## src/rtl/axi4_lite_arbiter.sv

```systemverilog
`default_nettype none
// =============================================================================
// axi4_lite_arbiter : round-robin arbiter feeding two requesters into a single
//                     AXI4-Lite master command port, one transaction in flight
// Revision: 1.0
// =============================================================================
module axi4_lite_arbiter #(
   parameter int ADDR_W = 4,
   parameter int DATA_W = 32
) (
   input  logic              ACLK,
   input  logic              ARESETn,
   input  logic [1:0]        req,
   input  logic [1:0]        req_write,
   input  logic [ADDR_W-1:0] req_addr0,
   input  logic [ADDR_W-1:0] req_addr1,
   input  logic [DATA_W-1:0] req_wdata0,
   input  logic [DATA_W-1:0] req_wdata1,
   output logic [1:0]        ack,
   output logic [DATA_W-1:0] rdata,
   output logic              grant_id,
   output logic              busy,
   output logic [ADDR_W-1:0] m_addr,
   output logic              m_write,
   output logic [DATA_W-1:0] m_wdata,
   output logic              m_transfer,
   input  logic [DATA_W-1:0] m_rdata,
   input  logic              m_ready
);

   typedef enum logic [1:0] {
      ST_IDLE  = 2'd0,
      ST_ISSUE = 2'd1,
      ST_WAIT  = 2'd2,
      ST_ACK   = 2'd3
   } state_t;

   state_t              r_state;
   state_t              w_next;
   logic                r_last_grant;
   logic                r_grant_id;
   logic [ADDR_W-1:0]   r_addr;
   logic                r_write;
   logic [DATA_W-1:0]   r_wdata;
   logic [DATA_W-1:0]   r_rdata;
   logic                w_win;
   logic                w_latch;
   logic [1:0]          w_ack;

   // Under contention the requester that did not win last time gets the bus.
   assign w_win   = (req == 2'b11) ? ~r_last_grant : req[1];
   assign w_latch = (r_state == ST_IDLE) && (|req);

   always_comb begin
      w_next = r_state;
      w_ack  = 2'b00;
      case (r_state)
         ST_IDLE:  if (|req) w_next = ST_ISSUE;
         ST_ISSUE: w_next = ST_WAIT;
         ST_WAIT:  if (m_ready) w_next = ST_ACK;
         ST_ACK: begin
            w_next            = ST_IDLE;
            w_ack[r_grant_id] = 1'b1;
         end
         default:  w_next = ST_IDLE;
      endcase
   end

   always_ff @(posedge ACLK or negedge ARESETn) begin
      if (!ARESETn) begin
         r_state      <= ST_IDLE;
         r_last_grant <= 1'b1;
         r_grant_id   <= 1'b0;
         r_addr       <= '0;
         r_write      <= 1'b0;
         r_wdata      <= '0;
         r_rdata      <= '0;
      end else begin
         r_state <= w_next;
         if (w_latch) begin
            r_grant_id   <= w_win;
            r_last_grant <= w_win;
            r_addr       <= w_win ? req_addr1  : req_addr0;
            r_wdata      <= w_win ? req_wdata1 : req_wdata0;
            r_write      <= req_write[w_win];
         end
         if ((r_state == ST_WAIT) && m_ready && !r_write) begin
            r_rdata <= m_rdata;
         end
      end
   end

   assign ack        = w_ack;
   assign rdata      = r_rdata;
   assign grant_id   = r_grant_id;
   assign busy       = (r_state != ST_IDLE);
   assign m_addr     = r_addr;
   assign m_write    = r_write;
   assign m_wdata    = r_wdata;
   assign m_transfer = (r_state == ST_ISSUE);

endmodule
`default_nettype wire
```

## config.mk

```make
export PLATFORM = ihp-sg13g2
export DESIGN_NAME = axi4_lite_arbiter
export DESIGN_NICKNAME = d
export VERILOG_FILES = /design/src/rtl/axi4_lite_arbiter.sv
export SDC_FILE = /design/constraint.sdc
export NUM_CORES = 1
export LEC_CHECK = 0
export BUFFER_PORTS_ARGS = -buffer_cell sg13g2_buf_4
export CAP_MARGIN = 30
export CELL_PAD_IN_SITES_DETAIL_PLACEMENT = 1
export CELL_PAD_IN_SITES_GLOBAL_PLACEMENT = 2
export CORE_MARGIN = 35
export CORE_UTILIZATION = 30
export DETAILED_ROUTE_END_ITERATION = 7
export PLACE_DENSITY_LB_ADDON = 0.1
export SYNTH_ARGS = -nofsm -noshare
export SYNTH_HDL_FRONTEND = slang
export SYNTH_SLANG_ARGS = --single-unit
```

## constraint.sdc

```tcl
create_clock -name ACLK -period 1.25 [get_ports ACLK]
set_input_delay 0.0625 -clock ACLK [delete_from_list [all_inputs] [get_ports ACLK]]
set_output_delay 0.0625 -clock ACLK [all_outputs]
set_load 0.1 [all_outputs]
```

Word-level counts from Yosys, hierarchy flattened
Index checks and enable logic that the tools add are counted.
{ "op_classes": {"mux": 11, "bitwise": 1, "n_eq_ne": 6, "reduce_logical": 9, "n_lt_le_gt_ge": 3} }
{ "ops": {"columns": ["op", "count"], "rows": [
  ["$mux 32", 1],
  ["$pmux 2 s4", 1],
  ["$eq 2x2->1 const B", 3],
  ["$mux 2", 3],
  ["$logic_and 1x1->1", 4],
  ["$lt 1x2->1 const B", 2],
  ["$mux 1", 4],
  ["$mux 4", 1],
  ["$eq 2x1->1 const B", 1],
  ["$logic_not 2->1", 1],
  ["$ne 2x1->1 const B", 1],
  ["$ne 2x2->1 const B", 1],
  ["$reduce_and 2->1", 1],
  ["$reduce_bool 2->1", 1],
  ["$reduce_or 2->1", 1],
  ["$demux 1 s1", 1],
  ["$ge 1x1->1 const B", 1],
  ["$logic_not 1->1", 1],
  ["$not 1->1", 1]
]} }
{ "word_totals": {"output_inout_bits": 74, "ff_bits": 73, "in_bits": 111, "elab_cells": 37} }

Logic depth before layout (Yosys ltp)
Gate-level depths: netlist (run 1).
{ "depth": {"depth_word": 5, "mapped_depth": 5, "mapped_depth_nobuf": 4} }

Least setup slack after synthesis (run 1)
Ideal clock, no wire load.
{ "synth_path": {"kind": "register to output", "start": "reg r_grant_id, in the netlist grant_id", "end": "out ack[0]", "t_required_ns": 1.188, "arrival_ns": 1.122, "stages_incl_launch_ff": 2, "n_path_buf": 0, "path_slack_ns": 0.065, "path_cell_list": "dfrbpq_1 -> nor2_1"} }
{ "synth_between": {"elab_chain_cells": 5, "elab_cells_between_ends": 6, "classes_between": "order compare (2); mux (3); reduce/logical (1)"} }
{ "synth_lines": {"columns": ["item", "line_no", "source"], "rows": [
  ["start: declaration", "41", "logic r_grant_id;"],
  ["start signal: assignment", "81", "r_grant_id <= w_win;"],
  ["$lt 1x2->1 (not written as such) / $ge 1x1->1 (equally long branches)", "63", "w_ack[r_grant_id] = 1'b1;"],
  ["$logic_and 1x1->1 (not written as such)", "63", null],
  ["$mux 1 (not written as such)", "63", null],
  ["$demux 1 s1 (*)", "63", null],
  ["$mux 2 (*)", "57", "case (r_state)"],
  ["end: declaration", "19", "output logic [1:0] ack,"]
]} }
Every way passes the cells marked *; elsewhere a longest branch is shown, timed or not.

Worst setup path in the final report (run 1)
{ "layout_path": {"start": "reg r_state[1]", "end": "reg r_rdata[24], in the netlist rdata[24]"} }
{ "layout_between": {"elab_chain_cells": 3} }
{ "layout_lines": {"columns": ["item", "line_no", "source"], "rows": [
  ["start: declaration", "38", "state_t r_state;"],
  ["start signal: assignment", "79", "r_state <= w_next;"],
  ["$eq 2x2->1", "87", "if ((r_state == ST_WAIT) && m_ready && !r_write) begin"],
  ["$logic_and 1x1->1 (2 in series)", "87", null],
  ["end signal: assignment", "88", "r_rdata <= m_rdata;"],
  ["end: declaration", "45", "logic [DATA_W-1:0] r_rdata;"]
]} }
No other way between the ends.
A chain may end at the register's enable or synchronous reset.

==> run summary, run 1 <==
Status - finished with violations
Failing checks - max-fanout violations
Post-CTS Setup Inserts - 0
Hold wc startpoint - req_wdata0[16]
Reg2Reg Depth - 5
Post-synth top area share - 0.583
Total number of vias - 3870
DP Worst Slack - 0.135 ns
Worst hold path class - in2reg
WP data arrival - 1.29 ns
DR WL/cell - 37.6 um
Worst hold stages - 3
CP max stage delay - 0.25 ns
Yosys synthesis warning count - 1
Total power - 15.8 mW
Vias per cell - 5.84
Mapped Avg Cell Area - 20.0 sq um
Largest area contributor in the netlist - dfrbpq_1
Clock buffer count from CTS - 17
Fraction of layout cells with a size suffix above 1 - 0.333
Max-fanout violation count - 1
Min Tclk post-route - 1.12 ns
Hold Fails Final Rpt - 0
First-pass GRT wire length - 35400 um
Max-Cap Viols - 0
DRT antenna net count - 0
DRT Wirelength - 25000 um
Crit Path Max Fanout - 8
Die X - 213 um
Leak - 594 nW
Fillcell total - 1179
Origin of the critical flop-to-flop path - r_state[1]
Crit-path slowest cell - dfrbpq_1
Starting Density - 0.308
CTS tree - built
Routability congestion estimate - 0.562
Total negative slack - 0 ns
Slew margin rel. - 0.894
WS Path Type - reg2reg
CP Cell Sequence - nand3b_1 -> nor2_2 -> buf_8 -> buf_8 -> mux2_1
Worst EP required - 1.43 ns
CP endpoint kind - register
Slew Viols, Final - 0
RSZ-0062 raised after global routing - false
Clock Tree Root - buf_8
Max Root-Sink Buffers - 2
CP most frequent cell - buf_8
DRT iter0 DRCs - 242
Final WS setup - 0.134 ns
Max Freq - 896 MHz
Setup violators final - 0
Largest net degree at the start of global routing - 17
Input/output buffers - 184
Register bit total from synthesis - 73
Largest vdd supply drop - 0.00892 V
# clock sinks - 73
Kind of start point of the critical path - register
Tap cell count - 0
Number of global-route vias before repair - 4229
1st-pass router iterations - 4
Clock Latency Late Sink - 0.30 ns
Fin Clk Skew - 0.0146 ns
P&R area growth vs syn - 90.8%
Gr ovfl total - 0
Syn Inst Count - 307
Largest cells by area after synthesis - dfrbpq_1 58%, nand4_1 13%, mux2_1 8.9%
Initial antenna violation count - 0
Net count reported at finish - 769
Mapped Area - 6130 sq um
I/O pins - 185
Sequential-to-total area share from yosys stat - 0.583
DRC errors left - 0
Clk slew on worst S/H paths - 0.03 ns
Pwr/cell area - 1350 nW/um^2
H-tree levels - 4
# rows - 37
Final period util - 0.892
Core ar. - 19900 sq um
GRT Total Usage - 0.0720
DP HPWL - 18700 um
Final Cell Area - 11700 sq um
Area after DPL - 9150 sq um
Mapped Nets - 418
Die Ht - 213 um
Crit path from - r_state[1]
Synth cell types - 18
Die area - 45400 sq um
Slew @ Worst Pin - 0.266 ns
ANT cells - 0
-- stage by stage --
step                std cells  hold WS, ns   util
CTS                       663     0.000170  0.587
finish                    663      0.00745  0.587
global placement          531        0.254  0.459
detailed placement        531        0.257  0.459
global route              663       0.0456  0.587
floorplan                 307        0.160      -
-- state kept, by name, summed over array words and instances, names as in the netlist --
| signal | count |
|---|---|
| r_state | 2 |
| m_write | 1 |
| m_addr | 4 |
| m_wdata | 32 |
| rdata | 32 |
| r_last_grant | 1 |
| grant_id | 1 |
-- what timing repair did --
item,4_1_cts,5_1_grt
setup endpoints to repair,0,0
gates resized for setup,0,0
hold buffers,108,0
hold endpoints to repair,72,0
-- critical path: cells and delay by family, from the launching register on --
| kind | cells | cell delay, ns |
|---|---|---|
| buffers and inverters | 2 | 0.24 |
| flip-flops | 1 | 0.25 |
| multiplexers | 1 | 0.16 |
| AND/OR/NAND/NOR | 2 | 0.36 |
-- cell usage after synthesis, drive strengths merged --
| library cell | number |
|---|---|
| nand3 | 39 |
| buf | 35 |
| and3 | 1 |
| dfrbpq | 73 |
| inv | 1 |
| nand2b | 1 |
| o21ai | 40 |
| nand4 | 74 |
| xor2 | 1 |
| nor2 | 4 |
| nand3b | 1 |
| nand2 | 4 |
| nor2b | 1 |
| mux2 | 32 |
-- area by class of cell --
class	instances	area [sq um]	area share
inverter	1	5.44	0.000465
sequential	73	3580	0.306
timing repair buffer	367	5110	0.436
clock buffer	17	749	0.0640
clock inverter	7	38.1	0.00326
multi-input combinational	198	2230	0.191
-- logic make-up (layout without fill, tap and decap cells) --
family                    after synthesis  in the layout  synth area share
DFF                                    73             73             0.583
muxes                                  32             32            0.0952
buffers and inverters                  36            392            0.0535
and+or+nand+nor                       125            125             0.207
xor gates and xnor gates                1              1           0.00237
AOI/OAI and AO/OA                      40             40            0.0592
-- path summary, 6_finish.rpt --
path | slack (ns) | end
max | 0.13 | rdata[24]
min | 0.007 | m_wdata[16]
max reg2reg | 0.13 | rdata[24]
min reg2reg | 0.32 | r_last_grant
max in group asynchronous | 0.43 | m_wdata[15]
min in group asynchronous | 0.34 | m_wdata[31]
-- layout by cell type, fill, tap and decap left out, drive strengths merged --
cell,count
and3,1
nor2b,1
buf,276
nand4,74
dfrbpq,73
mux2,32
nor2,4
o21ai,40
nand2,4
dlygate4sd3,108
xor2,1
nand2b,1
nand3,39
inv,8
nand3b,1
-- layer usage --
layer | GRT usage | up-vias | part of all wire | routed length, um
Metal1 | - | 1939 | - | -
Metal3 | 0.109 | 73 | 0.44 | 10900
Metal5 | 0 | - | 0 | 0
Metal4 | 0.00191 | 0 | 0.018 | 437
Metal2 | 0.184 | 1858 | 0.54 | 13600
-- power breakdown --
part	switching [mW]	internal, mW
clock	0.824	1.93
combinational	5.43	2.40
sequential	0.474	4.75
Power figures use the tool's default switching activity.
==> run 2: changes to the inputs <==
- PLACE_DENSITY: unset -> 0.83
- PLACE_DENSITY_LB_ADDON: 0.1 -> unset
==> run summary, run 2 (synthesis results as in run 1) <==
WS Path Type - reg2reg
Total negative slack - 0 ns (unchanged)
Number of global-route vias before repair - 4297 (+1.6%)
Post-CTS resize count - 0 (unchanged)
Crit-path slowest cell - nor2_2
WP data arrival - 1.33 ns (+0.04 ns)
# rows - 37 (unchanged)
ANT cells - 0 (unchanged)
Clock buffer count from CTS - 17 (unchanged)
DP HPWL - 19400 um (+3.5%)
CP max stage delay - 0.26 ns (about the same)
Largest vdd supply drop - 0.0115 V (+29%)
Clk slew on worst S/H paths - 0.03 ns (about the same)
Worst EP required - 1.42 ns (about the same)
H-tree levels - 4 (unchanged)
Input/output buffers - 184 (unchanged)
Fillcell total - 1195 (+1.4%)
Failing checks - max-fanout violations
Total power - 16.0 mW (+1.5%)
# clock sinks - 73 (unchanged)
Die area - 45400 sq um (unchanged)
Largest net degree at the start of global routing - 17 (unchanged)
Reg2Reg Depth - 4 (-1)
GRT Total Usage - 0.0794 (+0.00741)
Worst hold path class - in2reg
Slew @ Worst Pin - 0.269 ns (+0.00223 ns)
CP endpoint kind - register
Slew Viols, Final - 0 (unchanged)
DR WL/cell - 41.8 um (+11%)
Core ar. - 19900 sq um (unchanged)
Net count reported at finish - 769 (unchanged)
Kind of start point of the critical path - register
RSZ-0062 raised after global routing - false
Worst hold stages - 3 (unchanged)
Leak - 587 nW (-1.2%)
Reg2Reg Setup Slack - 0.08 ns (-0.05 ns)
Crit Path Max Fanout - 7 (-1)
Status - finished with violations
CTS tree - built
Final period util - 0.934 (+0.0417)
Sequential Area - 3580 sq um (unchanged)
Fraction of layout cells with a size suffix above 1 - 0.333 (unchanged)
DRT iter0 DRCs - 290 (+20%)
Clock Latency Late Sink - 0.30 ns (about the same)
I/O pins - 185 (unchanged)
Worst R2R End - rdata[1]
DRT Wirelength - 27700 um (+11%)
Setup violators final - 0 (unchanged)
DRT antenna net count - 0 (unchanged)
Hold WS - 0.0212 ns (+0.0137 ns)
Hold Fails Final Rpt - 0 (unchanged)
Max Freq - 856 MHz (-4.5%)
Die Ht - 213 um (unchanged)
Tap cell count - 0 (unchanged)
Hold path endpoint - m_wdata[21]
Hold Buf Count CTS - 109 (+0.93%)
First-pass GRT wire length - 38800 um (+9.5%)
Gr ovfl total - 0 (unchanged)
Fin Clk Skew - 0.0102 ns (-0.00432 ns)
DRC errors left - 0 (unchanged)
Most frequent cells in the layout - 185 x buf_4, 109 x dlygate4sd3_1, 74 x nand4_1
Max Root-Sink Buffers - 2 (unchanged)
Area after DPL - 9110 sq um (-0.46%)
Min Tclk post-route - 1.17 ns (+0.0522 ns)
Origin of the critical flop-to-flop path - r_state[1]
Total number of vias - 4056 (+4.8%)
Routability congestion estimate - 0.571 (+1.7%)
Starting Density - 0.308 (unchanged)
Clock Tree Root - buf_8
Max-fanout violation count - 1 (unchanged)
CP Cell Sequence - nand3b_1 -> nor2_2 -> buf_2 -> mux2_1
Die X - 213 um (unchanged)
Most common cell after layout, fill and taps aside - buf_4
Max-Cap Viols - 0 (unchanged)
Initial antenna violation count - 0 (unchanged)
Final Cell Area - 11700 sq um (-0.22%)
Vias per cell - 6.12 (+4.8%)
Hold wc startpoint - req[0]
Footprint of the multi-input gates - 2230 sq um (unchanged)
Post-CTS Setup Inserts - 0 (unchanged)
Pwr/cell area - 1370 nW/um^2 (+1.7%)
P&R area growth vs syn - 90.4%
1st-pass router iterations - 4 (unchanged)
Slew margin rel. - 0.893 (about the same)
==> run 2: changes by cell type in the layout (fill, tap and decap cells not counted) <==
cell,before,now
buf_8,7,5
buf_4,186,185
buf_1,59,58
buf_2,8,11
dlygate4sd3_1,108,109
==> run 2: stage by stage <==
step           utilization  instances  setup slack, ns
2_1_floorplan            -        307           0.0650
3_3_place_gp         0.457        530           0.0954
3_5_place_dp         0.457        530           0.0892
4_1_cts              0.586        663           0.0706
5_1_grt              0.586        663           0.0223
6_report             0.586        663           0.0823
==> run 2: worst max-delay path by stage <==
stage	start	end	slack (ns)	depth (start not counted)
CTS	r_state[0]	busy	0.07	4
detailed placement	r_state[0]	m_wdata[10]	0.09	6
global route	r_state[0]	m_addr[1]	0.02	6
finish	r_state[1]	rdata[1]	0.08	4
floorplan	grant_id	ack[0]	0.07	1
global placement	r_state[0]	m_addr[2]	0.1	6
==> run 2: per-layer routing <==
layer / GRT usage / vias up / routed length, um
Metal5: 0 / - / 0
Metal4: 0.00220 / 0 / 630
Metal3: 0.120 / 91 / 12000
Metal2: 0.204 / 2018 / 15100
Metal1: - / 1947 / -
==> run 2: area by class of cell <==
cell class,instances,share of cell area
timing repair buffer,367,0.435
clock inverter,7,0.00326
clock buffer,17,0.0642
sequential,73,0.306
inverter,1,0.000466
multi-input combinational,198,0.191
==> run 2: worst max-delay path: cells and delay by family, from the launching register on <==
family                 cells  cell delay (ns)
muxes                      1             0.21
DFF                        1             0.24
and+or+nand+nor            2             0.41
buffers and inverters      1             0.19
==> run 2: power breakdown <==
| part | internal [mW] | total (mW) | switching (mW) |
|---|---|---|---|
| combinational | 2.37 | 7.96 | 5.58 |
| clock | 1.93 | 2.80 | 0.873 |
| sequential | 4.75 | 5.28 | 0.528 |
| total | 9.06 | 16.0 | 6.98 |
==> run 3: changes to the inputs <==
- CAP_MARGIN: 30 -> unset
- CORE_UTILIZATION: 30 -> 27
- PLACE_DENSITY: 0.83 -> 0.79
- clock period: 1.25 -> 1 ns (I/O delays scaled with it)
==> run summary, run 3 (synthesis results as in run 1) <==
Worst R2R End - m_wdata[9]
Final std cells w/o fill - 669 (+0.90%)
Gr ovfl total - 0 (unchanged)
Hold path endpoint - m_wdata[2]
Largest net degree at the start of global routing - 17 (unchanged)
DR WL/cell - 40.6 um (-2.9%)
First-pass GRT wire length - 38200 um (-1.4%)
Clock Tree Root - buf_8
Fraction of layout cells with a size suffix above 1 - 0.382 (+0.0484)
Total power - 20.3 mW (+27%)
Worst hold stages - 3 (unchanged)
Leak - 718 nW (+22%)
Core ar. - 22100 sq um (+11%)
CP endpoint kind - primary output
# rows - 39 (+5.4%)
Die X - 221 um (+3.6%)
Reg2Reg Depth - 7 (+3)
# clock sinks - 73 (unchanged)
DRT antenna net count - 0 (unchanged)
Pwr/cell area - 1700 nW/um^2 (+24%)
Fillcell total - 1357 (+14%)
Origin of the critical flop-to-flop path - r_state[1]
I/O pins - 185 (unchanged)
Slew margin rel. - 0.915 (+0.0220)
Number of global-route vias before repair - 4403 (+2.5%)
Most common cell after layout, fill and taps aside - buf_4
Footprint of the multi-input gates - 2240 sq um (+0.33%)
Die Ht - 221 um (+3.6%)
GRT Total Usage - 0.0731 (-0.00632)
Net count reported at finish - 774 (+0.65%)
DP HPWL - 19600 um (+1.1%)
WS Path Type - reg2out
Routability congestion estimate - 0.602 (+5.3%)
1st-pass router iterations - 4 (unchanged)
Max-Cap Viols - 0 (unchanged)
Clock buffer count from CTS - 17 (unchanged)
Status - finished with violations
Input/output buffers - 184 (unchanged)
Largest vdd supply drop - 0.0159 V (+38%)
CTS tree - built
Max-fanout violation count - 1 (unchanged)
Min Tclk post-route - 0.960 ns
Hold Fails Final Rpt - 0 (unchanged)
DRC errors left - 0 (unchanged)
Crit Path Max Fanout - 4 (-3)
Most frequent cells in the layout - 189 x buf_4, 108 x dlygate4sd3_1, 74 x nand4_1
Clk slew on worst S/H paths - 0.03 ns (about the same)
RSZ-0062 raised after global routing - true
Placed insts - 534 (+0.75%)
Clock Latency Late Sink - 0.29 ns (about the same)
Metal4 Wirelength - 772 um (+23%)
Worst hold path class - in2reg
Hold wc startpoint - req[0]
Final period util - 0.960
Max Root-Sink Buffers - 2 (unchanged)
Seq pwr share - 0.322 (-0.007)
WP data arrival - 0.91 ns (-0.42 ns)
Die area - 48700 sq um (+7.4%)
Tap cell count - 0 (unchanged)
Metal3 Routed Length - 11900 um (-0.57%)
Kind of start point of the critical path - register
Routed Metal2 length - 14500 um (-4.2%)
Sequential Area - 3580 sq um (+0.10%)
DRT Wirelength - 27200 um (-2.0%)
Combinational power share - 0.508 (+0.012)
Clock Power Share - 0.170 (-0.005)
DRT iter0 DRCs - 221 (-24%)
Setup violators final - 0 (unchanged)
Initial antenna violation count - 1 (+1)
Net Sw Frac - 0.425 (-0.0107)
Fin Clk Skew - 0.00828 ns (-0.00195 ns)
Slew @ Worst Pin - 0.213 ns (-0.0552 ns)
Reg2Reg Setup Slack - 0.04 ns (-0.04 ns)
Starting Density - 0.277 (-0.0307)
Psw - 8.63 mW (+24%)
Worst EP required - 0.95 ns (-0.47 ns)
Failing checks - max-fanout violations
Total number of vias - 4015 (-1.0%)
Slew Viols, Final - 0 (unchanged)
P&R area growth vs syn - 94.6%
Vias per cell - 6.00 (-1.9%)
P_int - 11.7 mW (+29%)
H-tree levels - 4 (unchanged)
Max Freq - 1040 MHz
## run 3: power by group through the flow
| stage | logic, mW | registers (mW) | clock network (mW) |
|---|---|---|---|
| after floorplan | 2.07 | 11.0 | 0 |
| after global placement | 9.70 | 6.50 | 0 |
| after detailed placement | 9.78 | 6.55 | 0 |
| after CTS | 10.2 | 6.53 | 3.50 |
| after global routing | 10.8 | 6.65 | 3.62 |
| final | 10.3 | 6.55 | 3.45 |
## run 3: what timing repair did
action / 4_1_cts / 5_1_grt
resized for setup: 6 / 13
hold endpoints to repair: 71 / 0
endpoints found under the setup margin: 2 / 36
hold buffers: 108 / 0
pin swaps: 1 / 6
setup buffers: 1 / 1
## run 3: how the worst max path moves through the flow
stage	from	end	slack, ns
global route	r_state[0]	busy	-0.005
floorplan	grant_id	ack[1]	-0.007
CTS	r_state[0]	m_transfer	-0.003
global placement	r_state[0]	m_wdata[2]	0.08
detailed placement	r_state[0]	m_wdata[31]	0.02
finish	r_state[1]	ack[1]	0.04
## run 3: cell type report
type / instances / area share
Clock inverter: 7 / 0.00319
Inverter: 1 / 0.000456
Antenna cell: 1 / 0.000456
Timing Repair Buffer: 372 / 0.446
Multi-Input combinational cell: 198 / 0.187
Clock buffer: 17 / 0.0628
Sequential cell: 73 / 0.300
## run 3: stage by stage
stage / TNS, ns / cell area [sq um] / hold slack (ns) / worst slack (ns) / util
floorplan: -0.00738 / 6140 / 0.147 / -0.00738 / -
global placement: 0 / 9270 / 0.241 / 0.0775 / 0.418
detailed placement: 0 / 9270 / 0.242 / 0.0223 / 0.418
CTS: -0.00340 / 11900 / 0.00558 / -0.00340 / 0.537
global route: -0.00960 / 11900 / 0.0196 / -0.00501 / 0.539
finish: 0 / 11900 / 0.00604 / 0.0402 / 0.539
## run 3: critical path: stages, from the launching register on
cell and delay [ns]:
dfrbpq_1 0.21, buf_2 0.12, and3_1 0.13, buf_4 0.17
## run 3: layer usage
metal,part of all wire,vias up,GRT usage
Metal5,0,-,0
Metal4,0.028,0,0.00161
Metal3,0.44,111,0.112
Metal2,0.53,1948,0.186
Metal1,-,1956,-
